[src/rtl/tlu_fifo_write_arbiter.sv]
// Arbitrates the shared SRAM-FIFO write port between buffered TLU trigger words and FE data words.
// Triggers take priority, but bursts are bounded so a waiting FE word is granted periodically.
module tlu_fifo_write_arbiter #(
  parameter int TRIG_DEPTH_LOG2 = 2,
  parameter int MAX_TRIG_BURST  = 4
) (
  input  logic        BUS_CLK,
  input  logic        BUS_RST,
  input  logic        ENABLE,
  input  logic        CLEAR_LOST,
  input  logic [30:0] TLU_DATA,
  input  logic        TLU_DATA_SAVE_FLAG,
  output logic        TLU_DATA_SAVED_FLAG,
  input  logic [30:0] FE_DATA,
  input  logic        FE_VALID,
  output logic        FE_READY,
  output logic [31:0] FIFO_DATA,
  output logic        FIFO_WRITE,
  input  logic        FIFO_FULL,
  input  logic        FIFO_NEAR_FULL,
  output logic        TRIGGER_PENDING,
  output logic [7:0]  TRIGGER_LOST_CNT
);

  localparam int DEPTH = 1 << TRIG_DEPTH_LOG2;
  localparam logic [3:0] MAX_BURST = 4'(MAX_TRIG_BURST);
  localparam logic [TRIG_DEPTH_LOG2:0]   CNT_ONE = 1;
  localparam logic [TRIG_DEPTH_LOG2-1:0] PTR_ONE = 1;

  logic [30:0]                trig_mem [DEPTH];
  logic [TRIG_DEPTH_LOG2-1:0] wr_ptr;
  logic [TRIG_DEPTH_LOG2-1:0] rd_ptr;
  logic [TRIG_DEPTH_LOG2:0]   trig_cnt;
  logic [TRIG_DEPTH_LOG2:0]   trig_cnt_nxt;
  logic [3:0]                 burst_cnt;

  logic pending;
  logic buf_full;
  logic can_write;
  logic burst_done;
  logic grant_trig;
  logic grant_fe;
  logic push;
  logic drop;
  logic push_ok;

  // The count carries one extra bit, so its MSB alone marks a completely full buffer.
  assign pending    = (trig_cnt != '0);
  assign buf_full   = trig_cnt[TRIG_DEPTH_LOG2];
  assign can_write  = ENABLE && !FIFO_FULL;
  assign burst_done = (burst_cnt >= MAX_BURST);
  assign grant_trig = can_write && pending && (!burst_done || !FE_VALID || FIFO_NEAR_FULL);
  assign grant_fe   = can_write && !grant_trig && FE_VALID && !FIFO_NEAR_FULL;
  assign push       = TLU_DATA_SAVE_FLAG && ENABLE;
  assign drop       = push && buf_full && !grant_trig;
  assign push_ok    = push && !drop;
  assign FE_READY   = grant_fe;

  always_comb begin
    trig_cnt_nxt = trig_cnt;
    if (!ENABLE) begin
      trig_cnt_nxt = '0;
    end else if (push_ok && !grant_trig) begin
      trig_cnt_nxt = trig_cnt + CNT_ONE;
    end else if (!push_ok && grant_trig) begin
      trig_cnt_nxt = trig_cnt - CNT_ONE;
    end
  end

  always_ff @(posedge BUS_CLK) begin
    if (push_ok) begin
      trig_mem[wr_ptr] <= TLU_DATA;
    end
  end

  always_ff @(posedge BUS_CLK) begin
    if (BUS_RST) begin
      wr_ptr              <= '0;
      rd_ptr              <= '0;
      trig_cnt            <= '0;
      burst_cnt           <= '0;
      FIFO_WRITE          <= 1'b0;
      FIFO_DATA           <= '0;
      TLU_DATA_SAVED_FLAG <= 1'b0;
      TRIGGER_PENDING     <= 1'b0;
      TRIGGER_LOST_CNT    <= '0;
    end else begin
      // Disabling flushes the buffer without counting the flushed words as lost.
      if (!ENABLE) begin
        wr_ptr <= '0;
        rd_ptr <= '0;
      end else begin
        if (push_ok) begin
          wr_ptr <= wr_ptr + PTR_ONE;
        end
        if (grant_trig) begin
          rd_ptr <= rd_ptr + PTR_ONE;
        end
      end
      trig_cnt        <= trig_cnt_nxt;
      TRIGGER_PENDING <= (trig_cnt_nxt != '0);

      FIFO_WRITE          <= grant_trig || grant_fe;
      TLU_DATA_SAVED_FLAG <= grant_trig;
      if (grant_trig) begin
        FIFO_DATA <= {1'b1, trig_mem[rd_ptr]};
      end else if (grant_fe) begin
        FIFO_DATA <= {1'b0, FE_DATA};
      end

      if (can_write) begin
        if (grant_trig) begin
          if (!burst_done) begin
            burst_cnt <= burst_cnt + 4'd1;
          end
        end else begin
          burst_cnt <= '0;
        end
      end

      // A clear wins over the old count but not over a drop in the same cycle.
      if (CLEAR_LOST) begin
        TRIGGER_LOST_CNT <= drop ? 8'd1 : 8'd0;
      end else if (drop && (TRIGGER_LOST_CNT != 8'hFF)) begin
        TRIGGER_LOST_CNT <= TRIGGER_LOST_CNT + 8'd1;
      end
    end
  end

endmodule

[config.mk]
export PLATFORM = asap7
export DESIGN_NAME = tlu_fifo_write_arbiter
export DESIGN_NICKNAME = d
export VERILOG_FILES = /design/src/rtl/tlu_fifo_write_arbiter.sv
export SDC_FILE = /design/constraint.sdc
export NUM_CORES = 1
export LEC_CHECK = 0
export ABC_AREA = 1
export ABC_CLOCK_PERIOD_IN_PS = 300
export BUFFER_PORTS_ARGS = -buffer_cell BUFx4_ASAP7_75t_R
export CAP_MARGIN = 10
export CELL_PAD_IN_SITES_DETAIL_PLACEMENT = 1
export CELL_PAD_IN_SITES_GLOBAL_PLACEMENT = 1
export CORE_MARGIN = 2.5
export CORE_UTILIZATION = 39
export CORNER = BC
export DETAILED_ROUTE_END_ITERATION = 10
export GPL_TIMING_DRIVEN = 1
export PLACE_DENSITY = 0.72
export SKIP_CTS_REPAIR_TIMING = 1
export SLEW_MARGIN = 25
export SYNTH_ARGS = -nofsm -noshare
export SYNTH_HDL_FRONTEND = slang
export SYNTH_SLANG_ARGS = --single-unit
export TNS_END_PERCENT = 30
[constraint.sdc]
# times in ps, capacitances in fF
create_clock -name BUS_CLK -period 300 [get_ports BUS_CLK]
set_clock_uncertainty 20 [all_clocks]
set_input_delay 15 -clock BUS_CLK [delete_from_list [all_inputs] [get_ports BUS_CLK]]
set_output_delay 15 -clock BUS_CLK [all_outputs]
set_load 1 [all_outputs]
After elaboration in Yosys (flattened, before gate mapping)
Memory sizes are Yosys's and may differ from the RTL's. A register that Yosys moved wholly into a read port is not among the register bits.
Cells that the tools add are included.
{ "classes": {"n_addsub": 6, "order_cmp": 1, "n_eq_ne": 2, "mux": 14, "bitwise_logic": 1, "reduce_logical": 29} }
{ "op_table": {"columns": ["operator", "n"], "rows": [
  ["$mux 32", 2],
  ["$mux 8", 2],
  ["$logic_and 1x1->1", 13],
  ["$mux 3", 3],
  ["$add 8x1->8 const B", 1],
  ["$mux 4", 2],
  ["$ne 8x8->1 const B", 1],
  ["$logic_not 1->1", 7],
  ["$reduce_bool 3->1", 2],
  ["$add 2x1->2 const B", 2],
  ["$add 4x1->4 const B", 1],
  ["$ge 4x3->1 const B", 1],
  ["$mux 2", 2],
  ["$reduce_bool 2->1", 2],
  ["$add 3x1->3 const B", 1],
  ["$logic_or 1x1->1", 3],
  ["$mux 1", 3],
  ["$sub 3x1->3 const B", 1],
  ["$ne 2x2->1 const B", 1],
  ["$reduce_and 2->1", 1],
  ["$reduce_or 2->1", 1],
  ["$not 1->1", 1]
]} }
{ "totals": {"regBits": 54, "mem_bits_rw": 124, "inputBits": 70, "output_inout_bits": 44, "wordCells": 63, "n_memories": 1} }
{ "memory_table": {"columns": ["name", "depth", "width", "rd", "rd_clocked_by_memory_dff", "write_ports", "line", "source"], "rows": [
  ["trig_mem", 4, 31, 1, 1, 1, "30", "logic [30:0] trig_mem [DEPTH];"]
]} }

Depth between registers and ports, before layout
Gate-level depths: netlist of the first run.
{ "logic_depth": {"ltp_word": 15, "ltp_mapped": 10} }

Worst setup path after synthesis of the first run
Ideal clock, no wire load.
{ "synth_path": {"path_type": "reg-to-reg", "start": "reg trig_cnt[0]", "end": "reg FIFO_DATA[1]", "setup_time_ps": 11.4, "arrival_time_ps": 198.7, "slack_ps": 69.9, "path_stages_with_launch": 10, "cell_sequence": "DFFHQNx1 > NAND3x1 > INVx1 > NOR2x1 > NOR2x1 > AO21x1 > BUFx3 > BUFx4f > OAI21x1 > AOI21x1"} }
{ "synth_between": {"elab_chain_len": 8, "word_cells_on_any_way": 9, "classes_between": "mux (1); reduce/logical (8)"} }
{ "synth_lines": {"columns": ["element", "line", "source"], "rows": [
  ["from (decl)", "33", "logic [TRIG_DEPTH_LOG2:0] trig_cnt;"],
  ["from (signal assigned)", "100", "trig_cnt <= trig_cnt_nxt;"],
  ["$reduce_bool 3->1 (*)", "48", "assign pending = (trig_cnt != '0);"],
  ["$logic_and 1x1->1 (*) (2 in a row)", "52", "assign grant_trig = can_write && pending && (!burst_done || !FE_VALID || FIFO_NEAR_FULL);"],
  ["$logic_not 1->1", "53", "assign grant_fe = can_write && !grant_trig && FE_VALID && !FIFO_NEAR_FULL;"],
  ["$logic_and 1x1->1 (3 in a row)", "53", null],
  ["$reduce_bool 2->1 (no line)", null, null],
  ["to (signal assigned)", "106", "FIFO_DATA <= {1'b1, trig_mem[rd_ptr]};"],
  ["to (signal assigned)", "108", "FIFO_DATA <= {1'b0, FE_DATA};"],
  ["to (decl)", "17", "output logic [31:0] FIFO_DATA,"]
]} }
Mark *: on every way between the ends. The rest lies on a longest branch, timed or not.
A chain may end at the register's enable or synchronous reset.

Final worst setup path of the first run
{ "layout_path": {"start": "reg trig_cnt[0]", "end": "reg FIFO_DATA[10]"} }
The elaborated chain is that of the path after synthesis.

==> impl_metrics.toml, run 1 <==
[sta]
slew_headroom_pct = 49.3
clock.fmax_ghz = 3.54
rsz0062_at_grt = "no"
worst_slew_pin_slew_ps = 162
setup_violations = 0
finalWorstSetupSlack_ps = 17.2
setup_tns_ps = 0
finalCritPeriodShare_pct = 94.3
finalHoldViolations = 81
drv_slew = 0
fin_crit_ps = 283
whs_ps = -41.5

[placed_design]
port_buffers = 113
dp_slack_ps = 37.3
place_area_um2 = 142
place_inst = 1222
hpwl_um = 2010
finalWeightedCongestion = 0.523

[die]
die_h_um = 23.2
start_util_pct = 40.1
rows = 66
dieArea_um2 = 540
io_pins = 114
core-area_um2 = 323
dieWidth_um = 23.2

[run]
maxCapViolations = 0

[drt]
wl_per_cell_um = 2.07
first_pass_iters = 2
m2_length_um = 1260
vias = 9816
drc_errors = 0
drt_wl_total_um = 3110
viasPerCell = 6.52
drt_iter0_drc = 110
m4_length_um = 193
routed-wl-m3_um = 1550
ant_nets = 0

[clock_network]
cts_buffers = 17
htreeDepth = 4
cts_buffer_depth = 2
cts_num_sinks = 180
worstSkewPairLatency_ps = 65
cts_tree = "done"
clkTransAtPathRegs_ps = 15
cts_root_buf = "BUFx4"

[outcome]
status = "complete, but fails checks"
violations = "hold timing"

[pwr]
p_leak_nw = 103
powerDensity_nw_per_um2 = 15100
ir_worst_vdd_mv = 4.80
power_mw = 2.52

[logic_synthesis]
syn_avg_cell_area_um2 = 0.127
netlist_area_um2 = 130
synth_nets = 1093
synth_seq_area_share_pct = 40.5
yosys.cell_types.count = 23
ys.warnings.count = 1
ys_ff_latch = 180
synthCells = 1023

[layout]
final_cells = 1506
drive_gt1_share_pct = 39.4
finalInstanceArea_um2 = 167
antenna_cells = 0
final_util_pct = 51.8
fin_nets = 1431
synthToLayoutAreaGrowth_pct = 29.1

[critical_path]
cp-end-kind = "register"
cp_common_cell = "NOR2x1"
crit_chain = "NAND3x1 > INVx1 > NOR2x1 > NOR2x1 > AO21x2 > BUFx6f > OAI21x1 > AOI21x1 > BUFx2"
cp_data_required_time_ps = 339
critPathArrivalTime_ps = 322
crit_fanout = 33
crit_type = "register to register"
start_kind = "register"
slowest_stage = "DFFHQNx1"
rrSetupSlack_ps = 17
slowest_delay_ps = 53

[global_routing]
grt_max_degree = 64
grt_usage_pct = 6.55
grt_pass1_wl_um = 4510
grt_pass1_vias = 8301
overflow = 0

[worst_hold_path]
min_path_type = "input pin to register"
## synthesized netlist by cell type
library cell	n	area share (%)
AND2x2	8	0.54
AND2x4	1	0.11
AND3x1	6	0.40
AO21x1	99	6.7
AOI21x1	108	9.7
BUFx2	46	2.6
BUFx3	15	1.0
BUFx4f	6	0.54
BUFx6f	3	0.34
DFFHQNx1	180	40
INVx1	164	5.5
INVx2	2	0.090
NAND2x1	77	5.2
NAND2x2	5	0.56
NAND3x1	7	0.87
NAND3x2	1	0.22
NOR2x1	20	1.3
NOR2x2	2	0.22
NOR3x1	4	0.49
OA21x2	97	7.6
OAI21x1	170	15
OR2x2	1	0.067
OR4x1	1	0.079
## area by class of cell
type	instances	area (um2)
Clock buffer	22	5.35
Clock inverter	10	1.91
Fill cell	2276	156
Inverter	166	7.30
Multi-Input combinational cell	607	64.1
Sequential cell	180	52.5
Tap cell	132	3.85
Timing Repair Buffer	389	32.4
## cells by family (layout without fill, tap and decap cells)
| kind of cell | after synthesis | in the layout | share of synthesized area, % |
|---|---|---|---|
| buffers and inverters | 236 | 587 | 10.1 |
| AO/OA/AOI/OAI | 474 | 474 | 39.3 |
| AND/OR/NAND/NOR | 133 | 133 | 10.1 |
| flip-flops | 180 | 180 | 40.5 |
## worst max-delay path: cells and delay by family, from the launching register on
family	cells	cell delay (ps)
simple gates	3	61
compound gates	3	57
flops	1	53
buf+inv	3	53
## report_power, final
| part | internal [mW] | total, mW | switching, mW |
|---|---|---|---|
| combinational | 0.259 | 0.505 | 0.245 |
| clock | 0.542 | 0.935 | 0.393 |
| sequential | 1.05 | 1.08 | 0.0356 |
## routing by layer
metal  up-vias  track usage (%)  share of wire, %
M1        4013                -                 -
M2        5385             14.9                41
M3         328             12.8                50
M4          90             2.19               6.2
M5           0             1.88               3.4
M6           0                0                 0
M7           -                0                 0
## cells in the final DEF (no fill, tap or decap), types with 5 or more instances in the layout
cell type	netlist	layout
OAI21x1	170	170
NAND3x1	7	7
AO21x1	99	98
AND3x1	6	6
NAND2x1	77	77
AND2x2	8	8
BUFx3	15	17
INVx1	164	163
NOR2x1	20	20
NAND2x2	5	5
AOI21x1	108	108
BUFx10	0	16
OA21x2	97	97
BUFx4	0	114
BUFx2	46	252
BUFx6f	3	7
DFFHQNx1	180	179
## path summary, 6_finish.rpt
kind,from,to,depth (start not counted)
setup / recovery,trig_cnt[0],FIFO_DATA[10],9
hold / removal,TLU_DATA[8],trig_mem[0][8],3
setup reg to reg,trig_cnt[0],FIFO_DATA[10],9
hold reg to reg,TRIGGER_LOST_CNT[3],TRIGGER_LOST_CNT[3],1
## flip-flops by register name, indices dropped and copies added (netlist names), named ones only
signal,count
trig_mem,124
rd_ptr,2
burst_cnt,4
TRIGGER_PENDING,1
wr_ptr,2
TLU_DATA_SAVED_FLAG,1
TRIGGER_LOST_CNT,8
FIFO_WRITE,1
FIFO_DATA,32
trig_cnt,3
Note: power is estimated with default switching activity, not from simulation.
==> run 2, diff against run 1 <==
==> constraint.sdc (replaced) <==
# times in ps, capacitances in fF
create_clock -name BUS_CLK -period 300 [get_ports BUS_CLK]
set_clock_uncertainty 20 [all_clocks]
set_input_delay 60 -clock BUS_CLK [delete_from_list [all_inputs] [get_ports BUS_CLK]]
set_output_delay 60 -clock BUS_CLK [all_outputs]
set_load 1 [all_outputs]
==> impl_metrics.toml, run 2 (synthesis results as in run 1) <==
[drt]
wl_per_cell_um = 2.22
ant_nets = 0
drt_wl_total_um = 2890
vias = 8885
drc_errors = 0
drt_iter0_drc = 92
first_pass_iters = 4
viasPerCell = 6.83

[clock_network]
cts_root_buf = "BUFx4"
clkTransAtPathRegs_ps = 16
cts_buffers = 17
cts_buffer_depth = 2
htreeDepth = 4
worstSkewPairLatency_ps = 65
cts_num_sinks = 180
cts_tree = "done"

[critical_path]
crit_fanout = 4
start_kind = "register"
crit_chain = "NAND3x2 > INVx2 > NOR2x1 > NOR2x1 > AND2x2 > BUFx4"
slowest_delay_ps = 51
critPathArrivalTime_ps = 208
cp_data_required_time_ps = 220
slowest_stage = "DFFHQNx2"
cp-end-kind = "output port"
crit_type = "register to output port"
rr_worst_depth = 8
cp_common_cell = "NOR2x1"

[worst_hold_path]
min_path_type = "input pin to register"
hold_depth = 3

[pwr]
powerDensity_nw_per_um2 = 15600
power_mw = 2.37
p_leak_nw = 95.0
ir_worst_vdd_mv = 4.71

[die]
dieArea_um2 = 540
dieWidth_um = 23.2
io_pins = 114
core-area_um2 = 323
start_util_pct = 40.1
rows = 66
die_h_um = 23.2

[sta]
finalWorstSetupSlack_ps = 11.8
clock.fmax_ghz = 3.47
finalHoldViolations = 0
fin_crit_ps = 288
finalCritPeriodShare_pct = 96.1
drv_slew = 0
rsz0062_at_grt = "no"
slew_headroom_pct = 50.2
setup_violations = 0
setup_tns_ps = 0
whs_ps = 2.60
worst_slew_pin_slew_ps = 159

[placed_design]
dp_slack_ps = 23.2
hpwl_um = 2050
port_buffers = 113
finalWeightedCongestion = 0.525

[layout]
fin_nets = 1226
synthToLayoutAreaGrowth_pct = 17.5
nFillCells = 2093
drive_gt1_share_pct = 29.2
final_common_cell = "DFFHQNx1"
reg.largest.list = "trig_mem: 124 flops, FIFO_DATA: 32 flops, TRIGGER_LOST_CNT: 8 flops"
largest_register = "trig_mem"
final_cell_mix = "DFFHQNx1 (176), OAI21x1 (170), INVx1 (162), BUFx4 (114), AOI21x1 (108)"
antenna_cells = 0
largest_register_ffs = 124

[global_routing]
overflow = 0
grt_pass1_wl_um = 4490
grt_max_degree = 63
grt_pass1_vias = 8450
grt_usage_pct = 6.51

[run]
maxCapViolations = 0

[outcome]
status = "completed"
==> run 2: changes by cell type in the layout (fill, tap and decap cells not counted), sizes merged <==
cell	delta
BUF	-204
CKINVDC	-1
==> run 2: layout make-up <==
type                    instances  area [um2]  share of cell area, %
multi-input cells             607        64.3                   42.2
well taps                     132        3.85                   2.53
flip-flops and latches        180        52.5                   34.5
inverters                     166        7.32                   4.80
clock buffers                  23        4.90                   3.21
clock inverters                 9        1.53                   1.00
repair buffers                184        18.0                   11.8
==> run 2: per-stage QoR <==
stage                     std cells  utilization, %  cell area (um2)
final                          1301            47.1              152
after global routing           1301            47.1              152
after CTS                      1264            46.2              149
after detailed placement       1232            44.2              143
after global placement         1232            44.2              143
after floorplan                1023               -              130
==> run 2: worst max-delay path, delay by kind of cell, from the launching register on <==
kind                   cells  cell delay (ps)
flip-flops                 1               51
AND/OR/NAND/NOR            4               64
buffers and inverters      2               28
==> run 2: path summary, 6_finish.rpt <==
| check | startpoint | endpoint | slack, ps |
|---|---|---|---|
| worst max-delay path | trig_cnt[0] | FE_READY | 12 |
| worst min-delay path | TLU_DATA[26] | trig_mem[0][26] | 3 |
| worst max register to register | trig_cnt[2] | trig_mem[1][2] | 52 |
| worst min register to register | TRIGGER_LOST_CNT[3] | TRIGGER_LOST_CNT[3] | 17 |
==> run 2: metal layers <==
layer	part of all wire, %	GRT usage (%)	wire, um
M7	0	0	0
M6	0	0	0
M5	4.1	1.96	118
M4	7.1	2.29	204
M3	47	12.7	1360
M2	42	14.7	1200
==> run 2: power breakdown <==
group          switching, mW  internal (mW)  total, mW
sequential            0.0353           1.05       1.08
combinational          0.228          0.205      0.433
clock                  0.377          0.483      0.860
total                  0.640           1.73       2.37
==> run 3, diff against run 2 <==
ABC_CLOCK_PERIOD_IN_PS = 360   (was 300)
CELL_PAD_IN_SITES_GLOBAL_PLACEMENT = 2   (was 1)
PLACE_DENSITY = 0.83   (was 0.72)
SLEW_MARGIN = default   (was 25)
clock period = 360 ps   (was 300 ps; I/O delays follow)
==> impl_metrics.toml, run 3 (synthesis results as in run 1) <==
[outcome]
status = "completed"

[clock_network]
htreeDepth = 4
cts_buffer_depth = 2
clkTransAtPathRegs_ps = 15
cts_root_buf = "BUFx4"
cts_tree = "done"
worstSkewPairLatency_ps = 65
cts_num_sinks = 180
cts_buffers = 17

[layout]
largest_register = "trig_mem"
largest_register_ffs = 124
final_cell_mix = "DFFHQNx1 (179), OAI21x1 (170), INVx1 (163), BUFx4 (114), AOI21x1 (108)"
final_common_cell = "DFFHQNx1"
fin_nets = 1176
drive_gt1_share_pct = 25.5
final_cells = 1250
antenna_cells = 0
reg.largest.list = "trig_mem: 124 flops, FIFO_DATA: 32 flops, TRIGGER_LOST_CNT: 8 flops"
synthToLayoutAreaGrowth_pct = 13.8
final_util_pct = 45.6
finalInstanceArea_um2 = 148

[run]
maxCapViolations = 0

[drt]
routed-wl-m3_um = 1330
vias = 8661
m4_length_um = 170
drt_wl_total_um = 2880
drt_iter0_drc = 80
m2_length_um = 1260
drc_errors = 0
wl_per_cell_um = 2.30
ant_nets = 0
first_pass_iters = 3
viasPerCell = 6.93

[critical_path]
cp_num_buf_inv = 2
slowest_delay_ps = 50
worstSetupStartpoint = "trig_cnt[1]"
critPathArrivalTime_ps = 232
slowest_stage = "DFFHQNx1"
endpoint = "FE_READY"
cp_common_cell = "NOR2x1"
reg2reg_to = "trig_mem[0][26]"
worst-path-stages = 6
crit_fanout = 4
cp_data_required_time_ps = 268
cp-end-kind = "output port"
crit_chain = "NAND3x1 > INVx1 > NOR2x1 > NOR2x1 > AND2x2 > BUFx4"
start_kind = "register"
worstReg2RegStart = "trig_cnt[2]"
rr_worst_depth = 8
crit_type = "register to output port"
path_delay_family = "simple AND/OR/NAND/NOR gates"
rrSetupSlack_ps = 79

[sta]
setup_violations = 0
setup_tns_ps = 0
drv_slew = 0
finalHoldViolations = 0
worst_slew_pin_slew_ps = 164
fin_crit_ps = 324
clock.fmax_ghz = 3.09
rsz0062_at_grt = "no"
slew_headroom_pct = 48.6
whs_ps = 4.08
finalCritPeriodShare_pct = 89.9

[global_routing]
overflow = 0
grt_max_degree = 63
grt_pass1_wl_um = 4520
grt_usage_pct = 6.55
grt_pass1_vias = 8377

[die]
io_pins = 114
dieWidth_um = 23.2
core-area_um2 = 323
dieArea_um2 = 540
die_h_um = 23.2
start_util_pct = 40.1
rows = 66

[pwr]
p_int_mw = 1.40
p_sw_mw = 0.531
p_seq_share_pct = 46.6
ir_worst_vdd_mv = 3.95
p_leak_nw = 89.8
powerDensity_nw_per_um2 = 13100
clkPwrFrac_pct = 35.3
power_frac_comb_pct = 18.0
p_sw_share_pct = 27.5

[placed_design]
finalWeightedCongestion = 0.522
place_area_um2 = 141
place_inst = 1219
port_buffers = 113
hpwl_um = 2000

[worst_hold_path]
min_path_type = "input pin to register"
holdCritStartpoint = "BUS_RST"
## run 3: cell types whose count changed in the layout (fill, tap and decap cells not counted), moves of 2 or more
cell / previous run / this run
BUFx2: 33 / 1
BUFx3: 27 / 15
BUFx6f: 12 / 6
DFFHQNx1: 176 / 179
DFFHQNx2: 4 / 1
BUFx12: 2 / 0
## run 3: power by group through the flow
stage          Clock, mW  Sequential, mW  Combinational [mW]
6_report           0.683           0.902               0.349
5_1_grt            0.714           0.905               0.369
2_1_floorplan          0           0.925               0.286
3_5_place_dp           0           0.928               0.351
4_1_cts            0.693           0.903               0.352
3_3_place_gp           0           0.927               0.348
## run 3: worst min path at each step
| stage | end | slack, ps | cells past startpoint |
|---|---|---|---|
| global route | TRIGGER_LOST_CNT[0] | 1 | 2 |
| global placement | TRIGGER_LOST_CNT[3] | 16 | 1 |
| finish | TRIGGER_LOST_CNT[0] | 4 | 2 |
| floorplan | TRIGGER_LOST_CNT[3] | 15 | 1 |
| detailed placement | TRIGGER_LOST_CNT[3] | 16 | 1 |
| CTS | TRIGGER_LOST_CNT[1] | 3 | 2 |
## run 3: per-stage QoR
step / setup slack [ps] / power, mW
CTS: 33.7 / 1.95
finish: 36.5 / 1.93
floorplan: 107 / 1.21
global route: 23.9 / 1.99
detailed placement: 42.0 / 1.28
global placement: 44.3 / 1.27
## run 3: cell type report
cell class              instances  area, um2
flip-flops and latches        180       52.5
fillers                      2041        176
repair buffers                134       13.7
clock buffers                  21       4.43
inverters                     166       7.30
multi-input cells             607       64.1
clock inverters                10       1.65
well taps                     132       3.85
## run 3: per-layer routing
layer  vias up  global-route usage [%]  part of all wire [%]
M3         268                    12.5                    46
M7           -                       0                     0
M1        3502                       -                     -
M6           0                       0                     0
M5           0                    2.01                   4.2
M2        4799                    15.3                    44
M4          92                    2.04                   5.9
